==> src/rtl/serial_seq_tx.sv <==
// ----------------------------------------------------------------------------
// serial_seq_tx
//
// Serial bit-stream transmitter feeding the single-bit `x` input of the
// sequence-detector FSMs. A parallel pattern word plus a bit count is taken
// over a load/ready handshake and shifted out MSB-first (bit len-1 first),
// one bit per clock. Words can follow each other with no idle gap: the
// transmitter is ready again while the last bit of a word is on the line.
//
// Parameters:
//   WIDTH    - maximum pattern length in bits (data word width)
//   LEN_W    - width of `len`; 2**LEN_W must exceed WIDTH
//   IDLE_BIT - value driven on `x` while no word is active
//
// Ports:
//   clock   in   rising-edge clock
//   reset   in   synchronous active-low reset (0 = reset at an edge)
//   load    in   request to transmit data/len
//   data    in   pattern word, bit len-1 is sent first
//   len     in   number of bits to send, legal range 1..WIDTH
//   ready   out  a word can be accepted at the coming edge
//   x       out  serial bit, registered
//   x_valid out  x carries a pattern bit this cycle
//   done    out  high while the last bit of a word is on x
//   err     out  one-cycle pulse after a word was rejected for illegal len
// ----------------------------------------------------------------------------

module serial_seq_tx #(
    parameter int unsigned WIDTH    = 8,
    parameter int unsigned LEN_W    = 4,
    parameter logic        IDLE_BIT = 1'b0
) (
    input  logic             clock,
    input  logic             reset,
    input  logic             load,
    input  logic [WIDTH-1:0] data,
    input  logic [LEN_W-1:0] len,
    output logic             ready,
    output logic             x,
    output logic             x_valid,
    output logic             done,
    output logic             err
);

    localparam logic [0:0] IDLE  = 1'b0;
    localparam logic [0:0] SHIFT = 1'b1;

    localparam logic [LEN_W-1:0] LEN_MAX = LEN_W'(WIDTH);
    localparam logic [LEN_W-1:0] CNT_ONE = LEN_W'(1);

    // State
    logic [0:0]       state_q, state_d;
    logic [LEN_W-1:0] cnt_q,   cnt_d;    // bits remaining, including the one on x
    logic [WIDTH-1:0] sreg_q,  sreg_d;   // word left-aligned: bit on x sits at the MSB
    logic             x_q,     x_d;
    logic             err_q,   err_d;

    // Handshake decode
    logic             last;
    logic             len_ok;
    logic             accept;
    logic             reject;
    logic [LEN_W-1:0] shamt;
    logic [WIDTH-1:0] aligned;

    always_comb begin
        last   = (state_q == SHIFT) && (cnt_q == CNT_ONE);
        ready  = (state_q == IDLE) || last;
        len_ok = (len != '0) && (len <= LEN_MAX);
        accept = load && ready && len_ok;
        reject = load && ready && !len_ok;
        // Move bit len-1 up to the MSB so that every word shifts out from the
        // same position regardless of its length; bits above len-1 fall off.
        shamt   = LEN_MAX - len;
        aligned = data << shamt;
    end

    // Next state
    always_comb begin
        state_d = state_q;
        cnt_d   = cnt_q;
        sreg_d  = sreg_q;
        x_d     = x_q;
        err_d   = reject;

        if (accept) begin
            // Also covers the back-to-back reload on the last bit of a word.
            state_d = SHIFT;
            cnt_d   = len;
            sreg_d  = aligned;
            x_d     = aligned[WIDTH-1];
        end else if (state_q == SHIFT) begin
            if (last) begin
                state_d = IDLE;
                cnt_d   = '0;
                sreg_d  = '0;
                x_d     = IDLE_BIT;
            end else begin
                cnt_d  = cnt_q - CNT_ONE;
                sreg_d = sreg_q << 1;
                x_d    = sreg_d[WIDTH-1];
            end
        end
    end

    always_ff @(posedge clock) begin
        if (!reset) begin
            state_q <= IDLE;
            cnt_q   <= '0;
            sreg_q  <= '0;
            x_q     <= IDLE_BIT;
            err_q   <= 1'b0;
        end else begin
            state_q <= state_d;
            cnt_q   <= cnt_d;
            sreg_q  <= sreg_d;
            x_q     <= x_d;
            err_q   <= err_d;
        end
    end

    // Outputs
    always_comb begin
        x       = x_q;
        x_valid = (state_q == SHIFT);
        done    = last;
        err     = err_q;
    end

endmodule

==> config.mk <==
export PLATFORM = asap7
export DESIGN_NAME = serial_seq_tx
export DESIGN_NICKNAME = d
export VERILOG_FILES = /design/src/rtl/serial_seq_tx.sv
export SDC_FILE = /design/constraint.sdc
export NUM_CORES = 1
export LEC_CHECK = 0
export ABC_AREA = 0
export BUFFER_PORTS_ARGS = -buffer_cell BUFx2_ASAP7_75t_R
export CORE_MARGIN = 1
export CORE_UTILIZATION = 50
export CORNER = TC
export CTS_CLUSTER_DIAMETER = 5
export DETAILED_ROUTE_END_ITERATION = 8
export PLACE_DENSITY = 0.76
export SETUP_SLACK_MARGIN = 5.0
export SLEW_MARGIN = 20
export SYNTH_ARGS = -nofsm -noshare
export SYNTH_HDL_FRONTEND = slang
export SYNTH_SLANG_ARGS = --single-unit
==> constraint.sdc <==
# times in ps, capacitances in fF
create_clock -name clock -period 250 [get_ports clock]
set_input_delay 25 -clock clock [delete_from_list [all_inputs] [get_ports clock]]
set_output_delay 25 -clock clock [all_outputs]
set_load 3 [all_outputs]
==> results of run 1 <==
## synth_stat cells
master    count
AND3x1        6
AND4x1        2
DFFHQNx1     14
AO221x1       1
INVx1        20
AO32x1        4
NAND2x1       4
OA31x2        2
OR4x1         2
AND2x2        8
XNOR2x2       3
XOR2x2        2
OR2x2         2
BUFx2         5
NOR2x1       10
BUFx6f        3
OR3x2         2
AO22x1        3
INVx2         2
AOI21x1       2
OA211x2       7
AND3x2        1
AO21x1       12
OA221x2       2
OAI21x1       2
XNOR2x1       1
OA21x2       15
## path summary, 6_finish.rpt
check                               start   endpoint  slack [ps]  cells after the start
worst max-delay path             cnt_q[2]  sreg_q[2]           8                      6
worst max register to register   cnt_q[2]  sreg_q[2]           8                      6
worst min register to register  sreg_q[0]  sreg_q[0]          76                      2
worst min-delay path                 load        err           3                      2
## registers in the layout (all words and copies together), names as in the netlist
name	cells
sreg_q	7
x_valid	1
x	1
cnt_q	4
err	1
## critical path: cells and delay by family (launching register included)
kind	cells	cell delay [ps]
AND/OR/NAND/NOR	3	94
flip-flops	1	59
buffers and inverters	1	13
AO/OA/AOI/OAI	2	62
## kinds of logic after synthesis
| group | count (synthesis) | synth area share (%) |
|---|---|---|
| buffers and inverters | 30 | 11.23 |
| AOI/OAI and AO/OA | 50 | 36.16 |
| DFF | 14 | 25.57 |
| xor gates and xnor gates | 6 | 6.119 |
| and+or+nand+nor | 37 | 20.91 |
## layer usage
metal  up-vias  wire (µm)  global-route usage (%)
M7           -          0                       0
M6           0          0                       0
M5           0         11                   2.958
M4          11         23                   1.767
M3          52        144                   12.75
M2         628        110                   13.24
M1         525          -                       -
## cell type report
| class | instances | share of cell area (%) |
|---|---|---|
| Clock buffer | 3 | 1.144 |
| Timing Repair Buffer | 31 | 13.35 |
| Inverter | 22 | 5.263 |
| Multi-Input combinational cell | 93 | 52.78 |
| Tap cell | 40 | 6.102 |
| Sequential cell | 14 | 21.36 |
## power by group through the flow
stage                     logic (µW)  registers [µW]  clock network (µW)
after detailed placement        79.6            82.0                   0
after global routing            86.1            79.5                34.9
after CTS                       80.2            79.3                32.8
after global placement          78.5            81.8                   0
after floorplan                 63.9            82.2                   0
final                           82.6            79.2                32.6
## timing repair
action,CTS,global route
resized for setup,1,0
setup buffers,0,3
pin swaps,1,2
endpoints found under the setup margin,1,3
## through the flow
| step | util, % | TNS, ps | area (µm²) | setup slack (ps) | instances |
|---|---|---|---|---|---|
| global route | 63.03 | 0 | 19.11 | 2.202 | 203 |
| detailed placement | 61.25 | 0 | 18.57 | 3.062 | 197 |
| CTS | 62.16 | 0 | 18.85 | 5.082 | 200 |
| floorplan | - | -9.791 | 15.98 | -5.375 | 137 |
| global placement | 61.25 | 0 | 18.57 | 9.139 | 197 |
| finish | 63.03 | 0 | 19.11 | 8.412 | 203 |
==> metrics.csv, run 1 <==
metric,value,unit
cts.clk_slew.worst_paths,24,ps
place_congestion,0.5071,
fp-row-count,20,
multi_input_area,10.09,µm²
critPathLaunchType,flop,
path_cells,NAND2x1 -> OA31x2 -> INVx3 -> AND3x2 -> AND3x1 -> OA31x2,
seq_area_frac_synth,25.57,%
clk_path_buf_depth,2,
synthCells,137,
grt_pass1_vias,1222,
finalPower,194.4,µW
synth.distinct_cells,27,
fill_cells,169,
die_w,7.650,µm
clock_sinks,14,
max_freq,4139,MHz
grt_max_degree,18,
cts_tree,done,
yosys.area.top_type,DFFHQNx1,
grt_setup_unrepaired,true,
clock_power_share,16.8,%
clk_latency,42,ps
drtPass1Iterations,4,
path_max_fanout,10,
dr_total_vias,1216,
coreArea,30.33,µm²
cts_inserted_buffers,3,
vias_per_cell,5.990,
nNetsFinal,180,
slew_headroom,84.66,%
cp_slowest_stage_delay,59,ps
synthToLayoutAreaGrowth,19.73,%
power.net_switching,61.96,µW
grt-ovfl-total,0,
fin_worst_skew,2.573,ps
ff_latch_area,4.082,µm²
n_antenna_cell,0,
final_common_cell,BUFx2,
drive_gt1_share,49.08,%
drc,0,
yosysWarnings,1,
synth_seq_cells,14,
hold_violations,0,
final_cell_mix,"BUFx2 (22), INVx1 (20), OA21x2 (15)",
cts_root_buffer,BUFx2,
power_density,10170,mW/mm²
crit_path_frequent_cell,OA31x2,
die_height,7.650,µm
slew_viol_final,0,
tightestPinTransition,49.10,ps
yosys-top-cells-area,"DFFHQNx1 (26%), OA21x2 (9.6%), AO21x1 (6.6%)",
worstSetupEndpointType,flop,
avgSynthCellArea,0.1165,µm²
vdd_drop_max,6.873,mV
power.leakage,0.01642,µW
grtUsageTotal,6.297,%
synth_top_area_share,25.57,%
fin_crit,241.6,ps
htreeDepth,1,
switching_share,31.87,%
ant_nets,0,
crit_arrival,272,ps
dieArea,58.52,µm²
drt_iter0_drc,31,
post-route-period-util,96.64,%
outcome,"finished, final reports clean",
p_seq_share,40.7,%
combPwrFrac,42.5,%
boundaryPins,20,
critPathSlowestCell,DFFHQNx1,
wl,289,µm
hold_buffers,0,
initial_core_util,52.64,%
grt_pass1_wl,483,µm
setup_viol,0,
cp.required,281,ps
synth.cell_area,15.97,µm²
hold_ws,2.702,ps
dp.final_hpwl,237,µm
cap_violations,0,
wl_per_cell,1.424,µm
hp-class,input pin to flop,
io_buffer_count,19,
internal-power,132.4,µW
path_class,flop to flop,
synth_nets,152,
Note: power is estimated with default switching activity, not from simulation.
==> run 2, diff against run 1 <==
--- a/config.mk
+++ b/config.mk
@@ -8,11 +8,11 @@
 export ABC_AREA = 0
 export BUFFER_PORTS_ARGS = -buffer_cell BUFx2_ASAP7_75t_R
 export CORE_MARGIN = 1
-export CORE_UTILIZATION = 50
+export CORE_UTILIZATION = 51
 export CORNER = TC
 export CTS_CLUSTER_DIAMETER = 5
 export DETAILED_ROUTE_END_ITERATION = 8
-export PLACE_DENSITY = 0.76
+export PLACE_DENSITY = 0.77
 export SETUP_SLACK_MARGIN = 5.0
 export SLEW_MARGIN = 20
 export SYNTH_ARGS = -nofsm -noshare
==> constraint.sdc (replaced) <==
# times in ps, capacitances in fF
create_clock -name clock -period 250 [get_ports clock]
set_input_delay 50 -clock clock [delete_from_list [all_inputs] [get_ports clock]]
set_output_delay 50 -clock clock [all_outputs]
set_load 3 [all_outputs]
==> run 2 against run 1 <==
The flow now finishes with violations (negative setup slack). Critical path depth fell by 1. Worst setup slack worse by 11 ps. Hold slack gained 22 ps. Flip-flop and latch count unchanged. Combinational power is 7.9% higher. Sequential power down 0.5%. Largest cell class unchanged. Fmax shrank 4.5%. Via count grew 5.8%. Non-clock buffer count grew 7. Sequential share of layout area decreased by 0.89 points.
==> metrics.csv, run 2 (synthesis results as in run 1) <==
metric,value,unit,change
crit_arrival,203,ps,was 272 ps
synthToLayoutAreaGrowth,24.93,%,was 19.73%
cap_violations,0,,unchanged
htreeDepth,1,,unchanged
cp.required,200,ps,was 281 ps
nNetsFinal,187,,was 180
whs_endpoint,err,,unchanged
worstSetupEndpointType,primary output,,was flop
power_density,10550,mW/mm²,"was 10,170 mW/mm²"
dp.final_hpwl,242.6,µm,was 237 µm
io_buffer_count,19,,unchanged
slew_headroom,84.55,%,was 84.66%
switching_share,31.37,%,was 31.87%
cp_top_family,buffers and inverters,,was simple AND/OR/NAND/NOR gates
ant_nets,0,,unchanged
r2r_start,x_valid,,was cnt_q[2]
cts_tree,done,,unchanged
cp_slowest_stage_delay,60,ps,was 59 ps
grt_pass1_wl,521,µm,was 483 µm
drtPass1Iterations,2,,was 4
final_common_cell,INVx1,,was BUFx2
coreArea,30.03,µm²,was 30.33 µm²
grt_pass1_vias,1271,,"was 1,222"
path_class,flop to primary output,,was flop to flop
clk_path_buf_depth,2,,unchanged
violations,negative setup slack,,
power.net_switching,66.00,µW,was 61.96 µW
finalPower,210.4,µW,was 194.4 µW
fin_crit,253.0,ps,was 241.6 ps
setup_ws,-3.016,ps,was 8.412 ps
die_height,7.595,µm,was 7.650 µm
critPathBufInv,4,,was 1
vias_per_cell,6.100,,was 5.990
hold_violations,0,,unchanged
largest-register,sreg_q,,unchanged
largest_register_ffs,7,,unchanged
hold_buffers,0,,unchanged
setup_tns,-3.236,ps,was 0 ps
outcome,"finished, violations left",,"was finished, final reports clean"
place_congestion,0.4962,,was 0.5071
rr_worst_depth,7,,was 6
n_antenna_cell,0,,unchanged
dieArea,57.68,µm²,was 58.52 µm²
fin_worst_skew,3.158,ps,was 2.573 ps
hp-start,load,,unchanged
initial_core_util,53.15,%,was 52.64%
drc,0,,unchanged
combPwrFrac,42.3,%,was 42.5%
grtUsageTotal,6.811,%,was 6.297%
internal-power,144.4,µW,was 132.4 µW
hp-class,input pin to flop,,unchanged
setup_viol,2,,was 0
p_seq_share,37.5,%,was 40.7%
path_max_fanout,4,,was 10
cts_inserted_buffers,3,,unchanged
critPathLaunchType,flop,,unchanged
tightestPinTransition,49.45,ps,was 49.10 ps
wl_per_cell,1.431,µm,was 1.424 µm
slew_viol_final,0,,unchanged
hold_depth,2,,unchanged
dr_total_vias,1287,,"was 1,216"
grt-ovfl-total,0,,unchanged
drive_gt1_share,51.46,%,was 49.08%
post-route-period-util,101.2,%,was 96.64%
vdd_drop_max,6.118,mV,was 6.873 mV
reg_top3,"sreg_q: 7 flops, cnt_q: 4 flops",,unchanged
clock_sinks,14,,unchanged
drt_iter0_drc,39,,was 31
reg2reg_to,sreg_q[2],,unchanged
path_cells,BUFx3 -> INVx2 -> OA31x2 -> INVx3 -> BUFx6f,,was NAND2x1 -> OA31x2 -> INVx3 -> AND3x2 -> AND3x1 -> OA31x2
clk_latency,43,ps,was 42 ps
cts.clk_slew.worst_paths,28,ps,was 24 ps
final_cell_mix,"INVx1 (20), BUFx2 (19), BUFx3 (19)",,"was BUFx2 (22), INVx1 (20), OA21x2 (15)"
clock_power_share,20.2,%,was 16.8%
stdcell_count,211,,was 203
power.leakage,0.01791,µW,was 0.01642 µW
grt_setup_unrepaired,true,,unchanged
grt_max_degree,18,,unchanged
rrSetupSlack,-0.2,ps,was 8 ps
wl,302,µm,was 289 µm
die_w,7.595,µm,was 7.650 µm
cts_root_buffer,BUFx2,,unchanged
critPathSlowestCell,DFFHQNx1,,unchanged
place_inst,200,,was 197
boundaryPins,20,,unchanged
fp-row-count,20,,unchanged
max_freq,3952,MHz,was 4139 MHz
hold_ws,24.86,ps,was 2.702 ps
-- run 2: power groups by stage --
stage          Sequential, µW  Clock, µW  Combinational (µW)
2_1_floorplan            82.2          0                64.9
3_3_place_gp             81.8          0                80.1
3_5_place_dp             81.9          0                81.3
4_1_cts                  78.9       42.8                88.8
5_1_grt                  79.2       45.1                92.8
6_report                 78.8       42.5                89.1
-- run 2: layout make-up --
cell class | count | area (µm²)
Timing Repair Buffer | 38 | 3.266
Fill cell | 164 | 10.09
Inverter | 22 | 1.006
Sequential cell | 14 | 4.082
Clock buffer | 4 | 0.3353
Tap cell | 40 | 1.166
Multi-Input combinational cell | 93 | 10.09
-- run 2: through the flow --
step | instance area, µm² | worst slack, ps | utilization (%)
final | 19.95 | -3.016 | 66.41
after global routing | 19.95 | -8.838 | 66.41
after CTS | 19.96 | -2.885 | 66.46
after detailed placement | 18.78 | -17.28 | 62.52
after global placement | 18.78 | -14.57 | 62.52
after floorplan | 16.21 | -9.537 | -
-- run 2: how the worst max path moves through the flow --
stage	startpoint	end	slack, ps	cells past startpoint
after floorplan	len[1]	sreg_q[2]	-10	7
after global routing	x_valid	ready	-9	5
final	x_valid	ready	-3	5
after CTS	x_valid	ready	-3	5
after global placement	len[0]	sreg_q[2]	-15	6
after detailed placement	len[0]	sreg_q[2]	-17	6
-- run 2: what timing repair did --
| item | 4_1_cts | 5_1_grt |
|---|---|---|
| endpoints found under the setup margin | 2 | 10 |
| resized for setup | 5 | 3 |
| setup buffers | 8 | 0 |
| pin swaps | 2 | 0 |
-- run 2: per-layer routing --
layer	wire length [µm]	share of wire [%]	global-route usage, %
M2	109	36	14.25
M3	153	51	14.33
M4	25	8.3	1.354
M5	12	4.0	3.202
M6	0	0	0
M7	0	0	0
==> run 3, diff against run 2 <==
--- a/config.mk
+++ b/config.mk
@@ -12,7 +12,8 @@
 export CORNER = TC
 export CTS_CLUSTER_DIAMETER = 5
 export DETAILED_ROUTE_END_ITERATION = 8
-export PLACE_DENSITY = 0.77
+export GPL_ROUTABILITY_DRIVEN = 0
+export PLACE_DENSITY = 0.75
 export SETUP_SLACK_MARGIN = 5.0
 export SLEW_MARGIN = 20
 export SYNTH_ARGS = -nofsm -noshare
==> run 3 against run 2 <==
The run still ends with negative setup slack unresolved. Fmax increased by 0.60%. Sequential share of layout area about the same. Global-route usage decreased by 0.060 points. Wire length increased by 2.0%. Sequential power about the same. Hold slack improved by 4.6 ps. Largest power group unchanged.
==> metrics.csv, run 3 (synthesis results as in run 1) <==
metric,value,unit,change
cts_root_buffer,BUFx2,,unchanged
vias_per_cell,6.114,,was 6.100
multi_input_area,10.19,µm²,was 10.09 µm²
wl_per_cell,1.460,µm,was 1.431 µm
dr_total_vias,1290,,"was 1,287"
hp-class,input pin to flop,,unchanged
ff_latch_area,4.082,µm²,unchanged
endpoint,ready,,unchanged
fp-row-count,20,,unchanged
path_class,flop to primary output,,unchanged
vdd_drop_max,5.666,mV,was 6.118 mV
nNetsFinal,188,,was 187
clock_sinks,14,,unchanged
final_cell_mix,"BUFx3 (21), INVx1 (20), BUFx2 (19)",,"was INVx1 (20), BUFx2 (19), BUFx3 (19)"
slew_viol_final,0,,unchanged
setup_tns,-2.677,ps,was -3.236 ps
fin_crit,251.5,ps,was 253.0 ps
internal-power,137.6,µW,was 144.4 µW
power.net_switching,63.85,µW,was 66.00 µW
path_max_fanout,4,,unchanged
grtUsageTotal,6.751,%,was 6.811%
fin_worst_skew,2.517,ps,was 3.158 ps
grt_max_degree,15,,was 18
ant_nets,0,,unchanged
coreArea,30.03,µm²,unchanged
clk_latency,42,ps,was 43 ps
hold_buffers,0,,unchanged
clk_path_buf_depth,2,,unchanged
io_buffer_count,19,,unchanged
crit_arrival,202,ps,was 203 ps
cts_tree,done,,unchanged
largest-register,sreg_q,,unchanged
hold_violations,0,,unchanged
worstSetupEndpointType,primary output,,unchanged
crit_start,x_valid,,unchanged
cts.clk_slew.worst_paths,25,ps,was 28 ps
dp.final_hpwl,243.1,µm,was 242.6 µm
drtPass1Iterations,3,,was 2
hold_depth,2,,unchanged
htreeDepth,1,,unchanged
initial_core_util,53.15,%,unchanged
grt-ovfl-total,0,,unchanged
reg2reg_to,sreg_q[5],,was sreg_q[2]
drc,0,,unchanged
rr_worst_depth,7,,unchanged
finalPower,201.5,µW,was 210.4 µW
power.leakage,0.01783,µW,was 0.01791 µW
reg_top3,"sreg_q: 7 flops, cnt_q: 4 flops",,unchanged
violations,negative setup slack,,unchanged
stdcell_count,211,,unchanged
die_w,7.595,µm,unchanged
die_height,7.595,µm,unchanged
slew_headroom,85.22,%,was 84.55%
boundaryPins,20,,unchanged
largest_register_ffs,7,,unchanged
combPwrFrac,44.4,%,was 42.3%
synthToLayoutAreaGrowth,25.02,%,was 24.93%
rrSetupSlack,5,ps,was -0.2 ps
fill_cells,167,,was 164
clock_power_share,16.4,%,was 20.2%
cp.required,200,ps,about the same
post-route-period-util,100.6,%,was 101.2%
place_inst,200,,unchanged
wl,308,µm,was 302 µm
critPathLaunchType,flop,,unchanged
drive_gt1_share,51.46,%,unchanged
p_seq_share,39.2,%,was 37.5%
max_freq,3976,MHz,was 3952 MHz
r2r_start,x_valid,,unchanged
grt_setup_unrepaired,true,,unchanged
final_common_cell,BUFx3,,was INVx1
dp_worst_setup_slack,-18.48,ps,was -17.28 ps
grt_pass1_wl,515,µm,was 521 µm
setup_viol,2,,unchanged
n_antenna_cell,0,,unchanged
tightestPinTransition,47.30,ps,was 49.45 ps
drt_iter0_drc,19,,was 39
grt_pass1_vias,1276,,"was 1,271"
setup_ws,-1.508,ps,was -3.016 ps
cap_violations,0,,unchanged
power_density,10090,mW/mm²,"was 10,550 mW/mm²"
fin_util,66.46,%,was 66.41%
switching_share,31.69,%,was 31.37%
cts_inserted_buffers,3,,unchanged
outcome,"finished, violations left",,unchanged
dieArea,57.68,µm²,unchanged
[run 3: worst min path at each step]
stage	start	end	slack (ps)
2_1_floorplan	load	err	52
3_3_place_gp	load	err	76
3_5_place_dp	sreg_q[0]	sreg_q[0]	77
4_1_cts	load	err	28
5_1_grt	load	err	29
6_report	load	err	29
[run 3: metal layers]
metal	wire length [µm]	global-route usage, %	share of wire, %	vias to the layer above
M7	0	0	0	-
M6	0	0	0	0
M5	14	3.202	4.5	0
M4	23	1.782	7.5	12
M3	151	13.57	49	57
M2	118	14.47	38	681
M1	-	-	-	540
[run 3: timing repair]
| action | in CTS | in global routing |
|---|---|---|
| resized for setup | 2 | 5 |
| setup endpoints to repair | 3 | 9 |
| setup buffers | 7 | 1 |
| pin swaps | 2 | 3 |
[run 3: worst max-delay path: stages, from the launching register on]
cell	delay, ps
DFFHQNx1	60
BUFx3	25
INVx2	7
OA31x2	34
INVx3	13
BUFx6f	19
[run 3: metrics by stage]
step	cell area, µm²	hold WS, ps
6_report	19.96	29.49
4_1_cts	19.68	28.11
3_3_place_gp	18.78	76.49
2_1_floorplan	16.21	52.05
3_5_place_dp	18.78	76.96
5_1_grt	19.96	28.93
[run 3: final cells by class]
| cell class | count | area share, % |
|---|---|---|
| clock buffers | 3 | 1.096 |
| well taps | 40 | 5.844 |
| flip-flops and latches | 14 | 20.45 |
| multi-input cells | 93 | 51.06 |
| repair buffers | 39 | 16.51 |
| inverters | 22 | 5.040 |
[run 3: power by group through the flow]
stage / Clock [µW] / Combinational (µW) / Sequential, µW
finish: 33.0 / 89.5 / 78.9
floorplan: 0 / 64.9 / 82.2
detailed placement: 0 / 80.9 / 82.0
global route: 34.9 / 93.1 / 79.2
CTS: 32.8 / 87.3 / 78.9
global placement: 0 / 79.9 / 81.8
